--- src/rtl/srv1_pkg.sv ---
// Shared fetch-path types for the SRV1 core: FSM states, prefetch entry, NOP encoding.
// No logic here; imported by the fetch unit and its queue.
package srv1_pkg;

    typedef enum logic [1:0] {
        IDLE  = 2'd0,
        FETCH = 2'd1,
        DROP  = 2'd2
    } fetch_state_t;

    localparam logic [31:0] INST_NOP = 32'h0000_0013;

    typedef struct packed {
        logic [31:0] word;
        logic [31:0] pc;
    } fetch_entry_t;

endpackage

--- src/rtl/fetch_queue.sv ---
// Prefetch FIFO of {word, pc}; head read straight from storage, so a push is visible the cycle after.
// Push is ignored when full unless a pop frees a slot in the same cycle; flush wins over push and pop.
module fetch_queue
    import srv1_pkg::*;
#(
    parameter int DEPTH = 2
) (
    input  logic                    clk,
    input  logic                    rst,
    input  logic                    push_i,
    input  logic                    pop_i,
    input  logic                    flush_i,
    input  fetch_entry_t            wdata_i,
    output fetch_entry_t            rdata_o,
    output logic                    full_o,
    output logic                    empty_o,
    output logic [$clog2(DEPTH):0]  count_o
);

    localparam int AW = $clog2(DEPTH);

    fetch_entry_t    mem_q [DEPTH];
    logic [AW-1:0]   wr_ptr_q;
    logic [AW-1:0]   rd_ptr_q;
    logic [AW:0]     count_q;
    logic            do_push;
    logic            do_pop;

    assign empty_o = (count_q == '0);
    assign full_o  = (count_q == (AW+1)'(DEPTH));
    assign count_o = count_q;
    assign do_pop  = pop_i && !empty_o;
    assign do_push = push_i && (!full_o || do_pop);

    always_ff @(posedge clk or posedge rst) begin
        if (rst) begin
            wr_ptr_q <= '0;
            rd_ptr_q <= '0;
            count_q  <= '0;
        end else if (flush_i) begin
            wr_ptr_q <= '0;
            rd_ptr_q <= '0;
            count_q  <= '0;
        end else begin
            if (do_push) begin
                wr_ptr_q <= wr_ptr_q + AW'(1);
            end
            if (do_pop) begin
                rd_ptr_q <= rd_ptr_q + AW'(1);
            end
            count_q <= count_q + (AW+1)'(do_push) - (AW+1)'(do_pop);
        end
    end

    // Storage needs no reset: the head is only consumed while count_q is non-zero.
    always_ff @(posedge clk) begin
        if (do_push && !flush_i) begin
            mem_q[wr_ptr_q] <= wdata_i;
        end
    end

    assign rdata_o = mem_q[rd_ptr_q];

endmodule

--- src/rtl/inst_fetch_unit.sv ---
// SRV1 fetch: one outstanding word read into a DEPTH-entry queue, ack-to-decode latency 1, stalls on full queue or bus_lock.
// SRV1_FETCH_MISALIGN_TRAP_EN adds fetch_fault for misaligned redirects; otherwise the low target bits are masked.
module inst_fetch_unit
    import srv1_pkg::*;
#(
    parameter logic [31:0] RESET_PC = 32'h0000_0000,
    parameter int          DEPTH    = 2
) (
    input  logic        clk,
    input  logic        rst,
    output logic        bus_req,
    output logic [31:0] bus_addr,
    input  logic        bus_ack,
    input  logic [31:0] bus_rdata,
    input  logic        bus_lock,
    input  logic        redirect,
    input  logic [31:0] redirect_pc,
    output logic        inst_valid,
    input  logic        inst_ready,
    output logic [31:0] inst,
    output logic [31:0] inst_pc
`ifdef SRV1_FETCH_MISALIGN_TRAP_EN
   ,output logic        fetch_fault
`endif
);

    localparam int CW = $clog2(DEPTH) + 1;

    fetch_state_t  state_q;
    fetch_state_t  state_d;
    logic [31:0]   fetch_pc_q;
    logic [31:0]   fetch_pc_d;
    logic [31:0]   drop_addr_q;
    logic [31:0]   drop_addr_d;

    logic          q_push;
    logic          q_pop;
    logic          q_full;
    logic          q_empty;
    logic [CW-1:0] q_count;
    fetch_entry_t  q_wdata;
    fetch_entry_t  q_head;

    logic          fault_blk;
    logic          room_now;
    logic          room_after_push;
    logic [CW:0]   occ_after_push;
    logic          can_start;
    logic          can_continue;

    assign q_pop           = !q_empty && inst_ready;
    assign room_now        = !q_full || q_pop;
    assign occ_after_push  = {1'b0, q_count} + (CW+1)'(1) - (CW+1)'(q_pop);
    assign room_after_push = (occ_after_push < (CW+1)'(DEPTH));

    // can_start decides a request this cycle; can_continue decides one for the cycle after an ack.
    assign can_start    = room_now && !bus_lock && !redirect && !fault_blk && !rst;
    assign can_continue = room_after_push && !bus_lock && !redirect && !fault_blk;

    assign q_wdata = '{word: bus_rdata, pc: fetch_pc_q};

    always_comb begin
        state_d     = state_q;
        fetch_pc_d  = fetch_pc_q;
        drop_addr_d = drop_addr_q;
        bus_req     = 1'b0;
        bus_addr    = fetch_pc_q;
        q_push      = 1'b0;

        case (state_q)
            IDLE: begin
                bus_req = can_start;
                if (can_start) begin
                    if (bus_ack) begin
                        q_push     = 1'b1;
                        fetch_pc_d = fetch_pc_q + 32'd4;
                        state_d    = can_continue ? FETCH : IDLE;
                    end else begin
                        state_d = FETCH;
                    end
                end
            end
            FETCH: begin
                bus_req = 1'b1;
                if (bus_ack) begin
                    if (!redirect) begin
                        q_push     = 1'b1;
                        fetch_pc_d = fetch_pc_q + 32'd4;
                    end
                    state_d = can_continue ? FETCH : IDLE;
                end else if (redirect) begin
                    drop_addr_d = fetch_pc_q;
                    state_d     = DROP;
                end
            end
            DROP: begin
                // The abandoned request keeps its address until the bus acks it.
                bus_req  = 1'b1;
                bus_addr = drop_addr_q;
                if (bus_ack) begin
                    state_d = can_start ? FETCH : IDLE;
                end
            end
            default: begin
                state_d = IDLE;
            end
        endcase

        if (redirect) begin
            fetch_pc_d = {redirect_pc[31:2], 2'b00};
        end
    end

    always_ff @(posedge clk or posedge rst) begin
        if (rst) begin
            state_q     <= IDLE;
            fetch_pc_q  <= RESET_PC;
            drop_addr_q <= RESET_PC;
        end else begin
            state_q     <= state_d;
            fetch_pc_q  <= fetch_pc_d;
            drop_addr_q <= drop_addr_d;
        end
    end

`ifdef SRV1_FETCH_MISALIGN_TRAP_EN
    logic fault_q;

    always_ff @(posedge clk or posedge rst) begin
        if (rst) begin
            fault_q <= 1'b0;
        end else if (redirect) begin
            fault_q <= (redirect_pc[1:0] != 2'b00);
        end
    end

    assign fetch_fault = fault_q;
    assign fault_blk   = fault_q;
`else
    logic unused_pc_lsb;

    assign unused_pc_lsb = ^redirect_pc[1:0];
    assign fault_blk     = 1'b0;
`endif

    fetch_queue #(
        .DEPTH (DEPTH)
    ) u_queue (
        .clk     (clk),
        .rst     (rst),
        .push_i  (q_push),
        .pop_i   (q_pop),
        .flush_i (redirect),
        .wdata_i (q_wdata),
        .rdata_o (q_head),
        .full_o  (q_full),
        .empty_o (q_empty),
        .count_o (q_count)
    );

    assign inst_valid = !q_empty;
    assign inst       = q_empty ? INST_NOP : q_head.word;
    assign inst_pc    = q_empty ? 32'h0 : q_head.pc;

endmodule

--- config.mk ---
export PLATFORM = ihp-sg13g2
export DESIGN_NAME = inst_fetch_unit
export DESIGN_NICKNAME = d
export VERILOG_FILES = /design/src/rtl/srv1_pkg.sv /design/src/rtl/fetch_queue.sv /design/src/rtl/inst_fetch_unit.sv
export SDC_FILE = /design/constraint.sdc
export NUM_CORES = 1
export LEC_CHECK = 0
export BUFFER_PORTS_ARGS = -buffer_cell sg13g2_buf_2
export CAP_MARGIN = 25
export CORE_MARGIN = 30
export CORE_UTILIZATION = 61
export DETAILED_ROUTE_END_ITERATION = 6
export PLACE_DENSITY = 0.94
export SLEW_MARGIN = 20
export SYNTH_ARGS = -nofsm -noshare
export SYNTH_HDL_FRONTEND = slang
export SYNTH_HIERARCHICAL = 1
export SYNTH_SLANG_ARGS = --single-unit
--- constraint.sdc ---
create_clock -name clk -period 3.7 [get_ports clk]
set_clock_uncertainty 0.2 [all_clocks]
set_input_delay 0.185 -clock clk [delete_from_list [all_inputs] [get_ports clk]]
set_output_delay 0.185 -clock clk [all_outputs]
set_load 0.01 [all_outputs]
### Word-level counts from Yosys, hierarchy flattened

Memories as Yosys holds them, arrays and structs flattened.
Index checks and enable logic that the tools add are counted.

* bits of input ports: 70
* output and inout bits: 98
* memories kept: 1
* register bits: 70
* logic and storage cells: 76
* RAM bits: 128

Memory list
* u_queue.mem_q: depth 2, bits a word 64, rd ports 1, clocked after Yosys merged registers in 0, write ports 1, line fetch_queue.sv:22 `fetch_entry_t mem_q [DEPTH];`

* multiplexer cells: 28
* reductions and logical operators: 25
* add/sub/neg operators: 7
* order comparisons: 1
* bitwise gates (word level): 1
* equal/unequal tests: 7

Operators with widths (count)
* $mux W32: 6
* $pmux W32 S2: 1
* $add A32 B3 Y32 const B: 1
* $mux W1: 13
* $mux W2: 5
* $logic_and A1 B1 Y1: 9
* $ne A3 B3 Y1 const B: 2
* $pmux W2 S3: 1
* $reduce_and A3 Y1: 2
* $logic_not A1 Y1: 5
* $eq A2 B2 Y1 const B: 2
* $logic_not A2 Y1: 2
* $ne A2 B2 Y1 const B: 2
* $pmux W1 S2: 2
* $reduce_bool A2 Y1: 2
* $add A2 B1 Y3 const B: 1
* $lt A3 B2 Y1 const B: 1
* $reduce_bool A3 Y1: 1
* $sub A3 B1 Y3: 1
* $add A1 B1 Y1 const B: 2
* $add A2 B1 Y2: 1
* $eq A2 B1 Y1 const B: 1
* $logic_or A1 B1 Y1: 2
* $reduce_and A2 Y1: 1
* 3 further kinds: 3

### Logic depth before layout (Yosys ltp)

Gate-level depths: netlist (run 1).

* depth in word-level cells: 13
* depth in mapped cells: 13
* mapped depth without buffers: 8

### Hierarchy

The synthesis (run 1) kept the hierarchy.

By module, submodules not included
* fetch_queue: area each 10607.0 um^2, instances 1, sequential area each 6466.5 um^2, cells each 374
* inst_fetch_unit: area each 6918.3 um^2, instances 1, sequential area each 3037.3 um^2, cells each 411

### Worst setup path after synthesis (run 1)

OpenSTA, ideal clock, no wires.

* path kind: register -> register
* start point: register u_queue.count_q[0] (netlist: u_queue/count_o[0])
* end point: memory u_queue/mem_q[0][13] (netlist bit)
* data arrival time: 1597 ps
* stages on the path, launching flop included: 14
* path slack: 1781 ps
* buffers on the path: 6
* setup time: 122 ps
* cell sequence: dfrbpq_1 -> buf_2 -> nor2_1 -> buf_1 -> nand2b_2 -> a221oi_1 -> buf_2 -> buf_4 -> and2_1 -> nand2b_1 -> nor3_2 -> buf_8 -> buf_8 -> mux2_1

* longest elaborated chain between the ends: 13

RTL lines
* start, declared: line fetch_queue.sv:25 `logic [AW:0] count_q;`
* start signal, assigned: line fetch_queue.sv:51 `count_q <= count_q + (AW+1)'(do_push) - (AW+1)'(do_pop);`
* $logic_not A2 Y1: line fetch_queue.sv:29 `assign empty_o = (count_q == '0);`
* named net q_empty: line inst_fetch_unit.sv:39 `logic q_empty;`
* $logic_not A1 Y1: line inst_fetch_unit.sv:51 `assign q_pop = !q_empty && inst_ready;`
* $logic_and A1 B1 Y1: line inst_fetch_unit.sv:51
* $logic_or A1 B1 Y1: line inst_fetch_unit.sv:52 `assign room_now = !q_full || q_pop;`
* $logic_and A1 B1 Y1 (3 in a row): line inst_fetch_unit.sv:57 `assign can_start = room_now && !bus_lock && !redirect && !fault_blk && !rst;`
* $mux W1: line inst_fetch_unit.sv:73 `if (can_start) begin`
* $pmux W1 S2: line inst_fetch_unit.sv:70 `case (state_q)`
* named net q_push: line inst_fetch_unit.sv:36 `logic q_push;`
* $logic_and A1 B1 Y1: line fetch_queue.sv:33 `assign do_push = push_i && (!full_o || do_pop);`
* $logic_and A1 B1 Y1: line fetch_queue.sv:57 `if (do_push && !flush_i) begin`
* $mux W1: line fetch_queue.sv:57
* $mux W1 (not written as such): line fetch_queue.sv:58 `mem_q[wr_ptr_q] <= wdata_i;`
* end, declared: line fetch_queue.sv:22

The timed path passes the listed nets, and every way through them passes these cells.

### Final worst setup path (run 1)

* start point: register u_queue.count_q[0] (netlist: u_queue/count_o[0])
* end point: memory u_queue/mem_q[1][45] (netlist bit)

The elaborated chain is that of the path after synthesis.

==> results of run 1 <==
[worst min path at each step]
stage | endpoint | cells after the start
3_3_place_gp | u_queue/mem_q[0][12]$_DFFE_PP_ | 1
4_1_cts | drop_addr_q[13]$_DFFE_PP0P_ | 1
6_report | u_queue/mem_q[1][33]$_DFFE_PP_ | 1
2_1_floorplan | u_queue/count_o[0]$_DFF_PP0_ | 1
3_5_place_dp | u_queue/mem_q[0][12]$_DFFE_PP_ | 1
5_1_grt | u_queue/mem_q[1][2]$_DFFE_PP_ | 1
[layer usage]
layer,vias up,track usage (%),share of wire (%)
Metal5,-,0,0.087
Metal4,2,0.5459,4.5
Metal3,237,14.11,40
Metal2,3440,26.91,55
Metal1,3616,-,-
[metrics by stage]
step	util, %	cell area (um^2)	power, W	setup WS (ns)	hold slack [ns]
finish	79.77	22420	0.006537	0.7428	0.1166
global route	79.77	22420	0.006733	0.5590	0.1236
CTS	79.77	22420	0.006493	0.7684	0.1183
detailed placement	70.08	19690	0.004504	0.7983	0.1096
global placement	70.08	19690	0.004457	0.9279	0.1075
floorplan	-	18480	0.004282	1.781	0.04085
[sequential cells by signal, summed over array words and instances, names as in the netlist]
name,cells
u_queue/rd_ptr_q,1
drop_addr_q,30
u_queue/count_o,2
state_q,2
u_queue/mem_q,128
fetch_pc_q,30
u_queue/wr_ptr_q,1
[cell families after synthesis]
family                    synth area share [%]
AOI/OAI and AO/OA                        2.122
and+or+nand+nor                          10.30
buffers and inverters                    5.063
xor gates and xnor gates                 1.988
muxes                                    26.21
other                                  0.08282
DFF                                      54.23
[power groups by stage]
stage / logic [W] / registers, W / clock network [W]
floorplan: 0.000640 / 0.00364 / 0
global placement: 0.000756 / 0.00370 / 0
detailed placement: 0.000777 / 0.00373 / 0
CTS: 0.000849 / 0.00371 / 0.00193
global route: 0.000930 / 0.00376 / 0.00204
finish: 0.000871 / 0.00372 / 0.00194
[cell type report]
cell class                      instances  area (um^2)  area share (%)
Inverter                               13        70.76          0.3157
Timing Repair Buffer                  312         3235           14.43
Clock buffer                           49         1504           6.710
Sequential cell                       194         9504           42.40
Tie cell                              134        972.5           4.338
Clock inverter                          2        10.89         0.04856
Multi-Input combinational cell        514         7120           31.76
[cells in the final DEF, fill, tap and decap left out, types with 2 or more instances in the layout]
| cell type | count |
|---|---|
| sg13g2_mux2_1 | 251 |
| sg13g2_dfrbpq_1 | 194 |
| sg13g2_buf_2 | 165 |
| sg13g2_tiehi | 128 |
| sg13g2_dlygate4sd3_1 | 74 |
| sg13g2_buf_1 | 73 |
| sg13g2_nor2b_1 | 67 |
| sg13g2_nand2_1 | 42 |
| sg13g2_o21ai_1 | 33 |
| sg13g2_buf_8 | 33 |
| sg13g2_nand3_1 | 25 |
| sg13g2_xor2_1 | 21 |
| sg13g2_buf_16 | 16 |
| sg13g2_inv_1 | 15 |
| sg13g2_nand4_1 | 14 |
| sg13g2_nor2_1 | 12 |
| sg13g2_or4_1 | 6 |
| sg13g2_tielo | 6 |
| sg13g2_a21oi_1 | 5 |
| sg13g2_and2_1 | 5 |
| sg13g2_or2_1 | 5 |
| sg13g2_nor3_1 | 4 |
| sg13g2_nand2b_1 | 4 |
| sg13g2_nor3_2 | 4 |
| sg13g2_xnor2_1 | 3 |
| sg13g2_nor4_1 | 3 |
| sg13g2_or3_1 | 2 |
| sg13g2_mux2_2 | 2 |
| sg13g2_nor2b_2 | 2 |
[worst register-to-register path, stage by stage (launching register included)]
cell and delay, ns:
sg13g2_dfrbpq_1 0.27, sg13g2_nor2_1 0.21, sg13g2_nand2b_2 0.18, sg13g2_a221oi_1 0.44, sg13g2_and2_1 0.25, sg13g2_nand2b_1 0.13, sg13g2_nor3_2 0.30, sg13g2_buf_1 0.25
sg13g2_buf_1 0.18, sg13g2_buf_1 0.21, sg13g2_mux2_1 0.22
[what timing repair did]
item                       4_1_cts  5_1_grt
setup endpoints to repair        0        0
hold buffers                    74        0
hold endpoints to repair       108        0
==> flow_metrics.env, run 1 <==
export IMPL_worst_r2r_path_depth=10
export IMPL_ys_seq_area_share_pct=54.23
export IMPL_initial_antenna_violation_count=0
export IMPL_number_of_cts_inserted_buffers=49
export IMPL_p_sw_share_pct=17.87
export IMPL_synth_most_common_cell="sg13g2_mux2_1"
export IMPL_setup_violations_final=0
export IMPL_finalWirelength_um=40310
export IMPL_grt_max_degree=17
export IMPL_final_antenna_net_count=0
export IMPL_net_switching_power_w=0.001168
export IMPL_final_max_slew_violation_count=0
export IMPL_gp_congestion=0.5589
export IMPL_seq_power_share_pct=57.0
export IMPL_post_synth_top_area_fraction_pct=54.23
export IMPL_die_y_um=229.5
export IMPL_clock_sinks=194
export IMPL_cts_resized=0
export IMPL_area_growth_syn_to_layout_pct=27.91
export IMPL_path_class="register to register"
export IMPL_tritoncts="done"
export IMPL_timing_critical_path_to_type="register"
export IMPL_dieWidth_um=229.5
export IMPL_global_route_usage_total_pct=10.02
export IMPL_cp_max_fo=8
export IMPL_post_layout_nonfiller_instances=1218
export IMPL_ctsHtreeMaxLevel=5
export IMPL_p_comb_share_pct=13.3
export IMPL_clock_root_buffer="sg13g2_buf_8"
export IMPL_route_metal4_wl_um=1827
export IMPL_cpMostUsedCell="sg13g2_buf_1"
export IMPL_cts_setup_buffers=0
export IMPL_critical_path_reg2reg_endpoint="u_queue/mem_q[1][45]$_DFFE_PP_"
export IMPL_well_tap_cells=0
export IMPL_grt_first_pass_wirelength_um=58590
export IMPL_cells_after_synthesis=785
export IMPL_delay_of_the_slowest_critical_path_stage_ns=0.44
export IMPL_grt_pass1_vias=7527
export IMPL_antenna_cells_inserted=0
export IMPL_die_area_um2=52670
export IMPL_initial_utilization_pct=62.36
export IMPL_metal3_length_um=16140
export IMPL_worst_hold_path_type="register to register"
export IMPL_fillCellCount=945
export IMPL_worst_path_stages=10
export IMPL_ys_top_cells_by_count="251 x sg13g2_mux2_1, 194 x sg13g2_dfrbpq_1, 67 x sg13g2_nor2b_1"
export IMPL_setup_worst_path_start_class="register"
export IMPL_reg2reg_setup_slack_ns=0.74
export IMPL_critical_path_slowest_cell="sg13g2_a221oi_1"
export IMPL_synth_cell_area_um2=17530
export IMPL_synth_ff_type="sg13g2_dfrbpq_1"
export IMPL_r2r_start="u_queue/count_o[0]$_DFF_PP0_"
export IMPL_outcome="complete, but fails checks"
export IMPL_detail_route_first_pass_iterations=5
export IMPL_p_leak_nw=564.4
export IMPL_cts_root_to_sink_buffers=3
export IMPL_clk_pin_slew_worst_paths_ns=0.03
export IMPL_violations="max-fanout violations"
export IMPL_report_final_hold_viol_count=0
export IMPL_timing_critical_path_max_delay_family="simple AND/OR/NAND/NOR gates"
export IMPL_maximum_vdd_drop_mv=3.801
export IMPL_wire_length_the_detailed_router_placed_on_metal2_um=22300
export IMPL_yosysUniqueCellTypes=32
export IMPL_finalSetupTns_ns=0
export IMPL_detail_route_drc_violations=0
export IMPL_final_nets=1288
export IMPL_critPathArrivalTime_ns=3.01
export IMPL_drive_gt1_share_pct=18.31
export IMPL_synth_seq_cells=194
export IMPL_via_per_inst=5.989
export IMPL_avgRoutedWirePerCell_um=33.10
export IMPL_max_freq_mhz=338.2
export IMPL_global_route_overflow=0
export IMPL_initialDrtViolationCount=484
export IMPL_core_area_um2=28100
export IMPL_drv_fanout=1
export IMPL_port_buffers=163
export IMPL_fraction_of_power_consumed_by_the_clock_network_pct=29.7
export IMPL_synth_yosys_warnings=4
export IMPL_final_period_utilization_pct=79.92
export IMPL_endpoint="u_queue/mem_q[1][45]$_DFFE_PP_"
export IMPL_power_report_internal_total_w=0.005368
export IMPL_syn_area_per_cell_um2=22.33
export IMPL_critical_path_startpoint="u_queue/count_o[0]$_DFF_PP0_"
export IMPL_dp_cells=1093
export IMPL_critical_path_cell_chain="nor2_1 -> nand2b_2 -> a221oi_1 -> and2_1 -> nand2b_1 -> nor3_2 -> buf_1 -> buf_1 -> buf_1 -> mux2_1"
export IMPL_synth_top_area_cell="sg13g2_dfrbpq_1"
export IMPL_worstMarginPinSlew_ns=0.5016
export IMPL_route_vias_total=7295
export IMPL_slew_headroom_pct=80.00
export IMPL_place_detailed_hpwl_um=26340
export IMPL_synthTopCellsByArea="sg13g2_dfrbpq_1 54%, sg13g2_mux2_1 26%, sg13g2_nor2b_1 3.5%"
export IMPL_cap_violations=0
export IMPL_worstSkewPairLatency_ns=0.38
export IMPL_row_count=44
export IMPL_critPathBufInv=3
export IMPL_critical_path_required_ns=3.75
export IMPL_holdCritStartpoint="u_queue/mem_q[1][33]$_DFFE_PP_"
export IMPL_rsz0062_at_grt="false"
export IMPL_post_route_min_period_ns=2.957
export IMPL_power_density_nw_per_um2=291.6
export IMPL_io_pins=168
Power figures use the tool's default switching activity.
==> run 2: changes to the inputs <==
- CORE_UTILIZATION: 61 -> 57
- PLACE_DENSITY: 0.94 -> 0.89
- clock period: 3.7 -> 2.8 ns (I/O delays scaled with it)
==> run 2 against run 1 <==
Against the previous run: the flow still finishes with violations (max-fanout violations); maximum frequency grew 25%; non-clock buffer count is 3 higher; cell area increased by 0.25%; cell count up 0.25%; first-iteration DRC count decreased by 24%; utilization is 5.8 points lower; wire length down 6.8%; die area up 5.2%; critical path depth decreased by 1; via count decreased by 3.7%; critical path type unchanged; highest routed layer unchanged.
==> flow_metrics.env, run 2 (synthesis results as in run 1) <==
export IMPL_report_final_hold_viol_count=0
export IMPL_die_area_um2=55390
export IMPL_layout_cells_most_common="sg13g2_mux2_1"
export IMPL_final_antenna_net_count=0
export IMPL_maximum_vdd_drop_mv=8.648
export IMPL_cpMostUsedCell="sg13g2_buf_1"
export IMPL_placement_cell_area_um2=19770
export IMPL_antenna_cells_inserted=0
export IMPL_detail_route_drc_violations=0
export IMPL_cts_resized=0
export IMPL_power_density_nw_per_um2=381.3
export IMPL_slew_headroom_pct=79.46
export IMPL_avgRoutedWirePerCell_um=30.77
export IMPL_place_detailed_hpwl_um=26720
export IMPL_finalSetupTns_ns=0
export IMPL_cp_max_fo=8
export IMPL_final_max_slew_violation_count=0
export IMPL_r2r_start="u_queue/count_o[0]$_DFF_PP0_"
export IMPL_dieWidth_um=235.3
export IMPL_via_per_inst=5.751
export IMPL_cap_violations=0
export IMPL_timing_critical_path_to_type="register"
export IMPL_delay_of_the_slowest_critical_path_stage_ns=0.30
export IMPL_detail_route_first_pass_iterations=5
export IMPL_global_route_overflow=0
export IMPL_fillCellCount=1150
export IMPL_drive_gt1_share_pct=18.67
export IMPL_layout_common_cells="251 x sg13g2_mux2_1, 194 x sg13g2_dfrbpq_1, 167 x sg13g2_buf_2"
export IMPL_holdCritStartpoint="inst_ready"
export IMPL_critPathBufInv=2
export IMPL_critPathArrivalTime_ns=2.42
export IMPL_post_layout_nonfiller_instances=1221
export IMPL_finish_utilization_pct=73.97
export IMPL_initial_antenna_violation_count=0
export IMPL_grt_first_pass_wirelength_um=56630
export IMPL_final_period_utilization_pct=84.48
export IMPL_well_tap_cells=0
export IMPL_gp_congestion=0.5521
export IMPL_largest_register="u_queue/mem_q"
export IMPL_route_vias_total=7022
export IMPL_critical_path_cell_chain="nor2_1 -> nand2b_2 -> a221oi_1 -> and2_1 -> nand2b_1 -> nor3_2 -> buf_1 -> buf_1 -> mux2_1"
export IMPL_finalPower_w=0.008568
export IMPL_port_buffers=163
export IMPL_hold_path_depth=6
export IMPL_initialDrtViolationCount=370
export IMPL_clk_pin_slew_worst_paths_ns=0.03
export IMPL_worstMarginPinSlew_ns=0.5149
export IMPL_post_route_min_period_ns=2.365
export IMPL_setup_violations_final=0
export IMPL_critical_path_reg2reg_endpoint="u_queue/mem_q[1][18]$_DFFE_PP_"
export IMPL_io_pins=168
export IMPL_critical_path_slowest_cell="sg13g2_buf_1"
export IMPL_largestRegisters="u_queue/mem_q: 128 flops, drop_addr_q: 30 flops, fetch_pc_q: 30 flops"
export IMPL_tritoncts="done"
export IMPL_path_class="register to register"
export IMPL_worst_hold_path_type="input pin to register"
export IMPL_row_count=46
export IMPL_critical_path_required_ns=2.85
export IMPL_worstHoldEndpoint="u_queue/count_o[1]$_DFF_PP0_"
export IMPL_timing_critical_path_max_delay_family="simple AND/OR/NAND/NOR gates"
export IMPL_outcome="complete, but fails checks"
export IMPL_setup_worst_path_start_class="register"
export IMPL_multiInputGateArea_um2=7120
export IMPL_cts_setup_buffers=0
export IMPL_final_nets=1291
export IMPL_p_leak_nw=695.5
export IMPL_largest_register_ffs=128
export IMPL_violations="max-fanout violations"
export IMPL_grt_max_degree=17
export IMPL_rsz0062_at_grt="false"
export IMPL_clock_root_buffer="sg13g2_buf_8"
export IMPL_core_area_um2=30380
export IMPL_max_freq_mhz=422.8
export IMPL_number_of_cts_inserted_buffers=49
export IMPL_clock_sinks=194
export IMPL_global_route_usage_total_pct=8.980
export IMPL_die_y_um=235.3
export IMPL_finalWirelength_um=37570
export IMPL_cts_hold_repair_buffers=73
export IMPL_grt_pass1_vias=7499
export IMPL_dp_cells=1097
export IMPL_worst_r2r_path_depth=9
export IMPL_drv_fanout=1
export IMPL_worstSkewPairLatency_ns=0.37
export IMPL_ctsHtreeMaxLevel=5
export IMPL_reg2reg_setup_slack_ns=0.43
export IMPL_initial_utilization_pct=57.69
export IMPL_cts_root_to_sink_buffers=3
export IMPL_area_growth_syn_to_layout_pct=28.23
export IMPL_layout_cell_area_non_filler_um2=22470
export IMPL_seq_area_um2=9504
## run 2: per-stage QoR
step                setup slack, ns  hold slack (ns)
floorplan                    0.8811        -0.004147
global placement             0.4994           0.1050
detailed placement           0.4217           0.1040
CTS                          0.4148          0.03884
global route                 0.2412           0.1061
finish                       0.4346          0.06350
## run 2: final cells by class
class                           instances  area share [%]
Clock buffer                           49           6.693
Clock inverter                          2         0.04844
Inverter                               13          0.3149
Multi-Input combinational cell        514           31.68
Sequential cell                       194           42.29
Tie cell                              134           4.327
Timing Repair Buffer                  315           14.65
## run 2: where the power goes
part / internal, W / switching [W]
Clock: 0.00170 / 0.000847
Combinational: 0.000770 / 0.000357
Sequential: 0.00463 / 0.000268
Total: 0.00710 / 0.00147
## run 2: worst register-to-register path: cells and delay by family (launching register included)
family,cells,stage delay [ns]
flops,1,0.26
mux,1,0.21
compound gates,1,0.19
buf+inv,2,0.52
simple gates,5,0.87
## run 2: how the worst max path moves through the flow
stage / startpoint / to / cells after the start
2_1_floorplan: u_queue/count_o[0]$_DFF_PP0_ / u_queue/mem_q[0][20]$_DFFE_PP_ / 13
3_3_place_gp: u_queue/count_o[0]$_DFF_PP0_ / u_queue/mem_q[1][18]$_DFFE_PP_ / 9
3_5_place_dp: u_queue/count_o[0]$_DFF_PP0_ / u_queue/mem_q[1][18]$_DFFE_PP_ / 9
4_1_cts: u_queue/count_o[0]$_DFF_PP0_ / u_queue/mem_q[1][18]$_DFFE_PP_ / 9
5_1_grt: u_queue/count_o[0]$_DFF_PP0_ / u_queue/mem_q[1][18]$_DFFE_PP_ / 9
6_report: u_queue/count_o[0]$_DFF_PP0_ / u_queue/mem_q[1][18]$_DFFE_PP_ / 9
## run 2: metal layers
| metal | wire length, um | global-route usage, % |
|---|---|---|
| Metal2 | 20720 | 23.21 |
| Metal3 | 15620 | 13.41 |
| Metal4 | 1201 | 0.3949 |
| Metal5 | 25 | 0 |
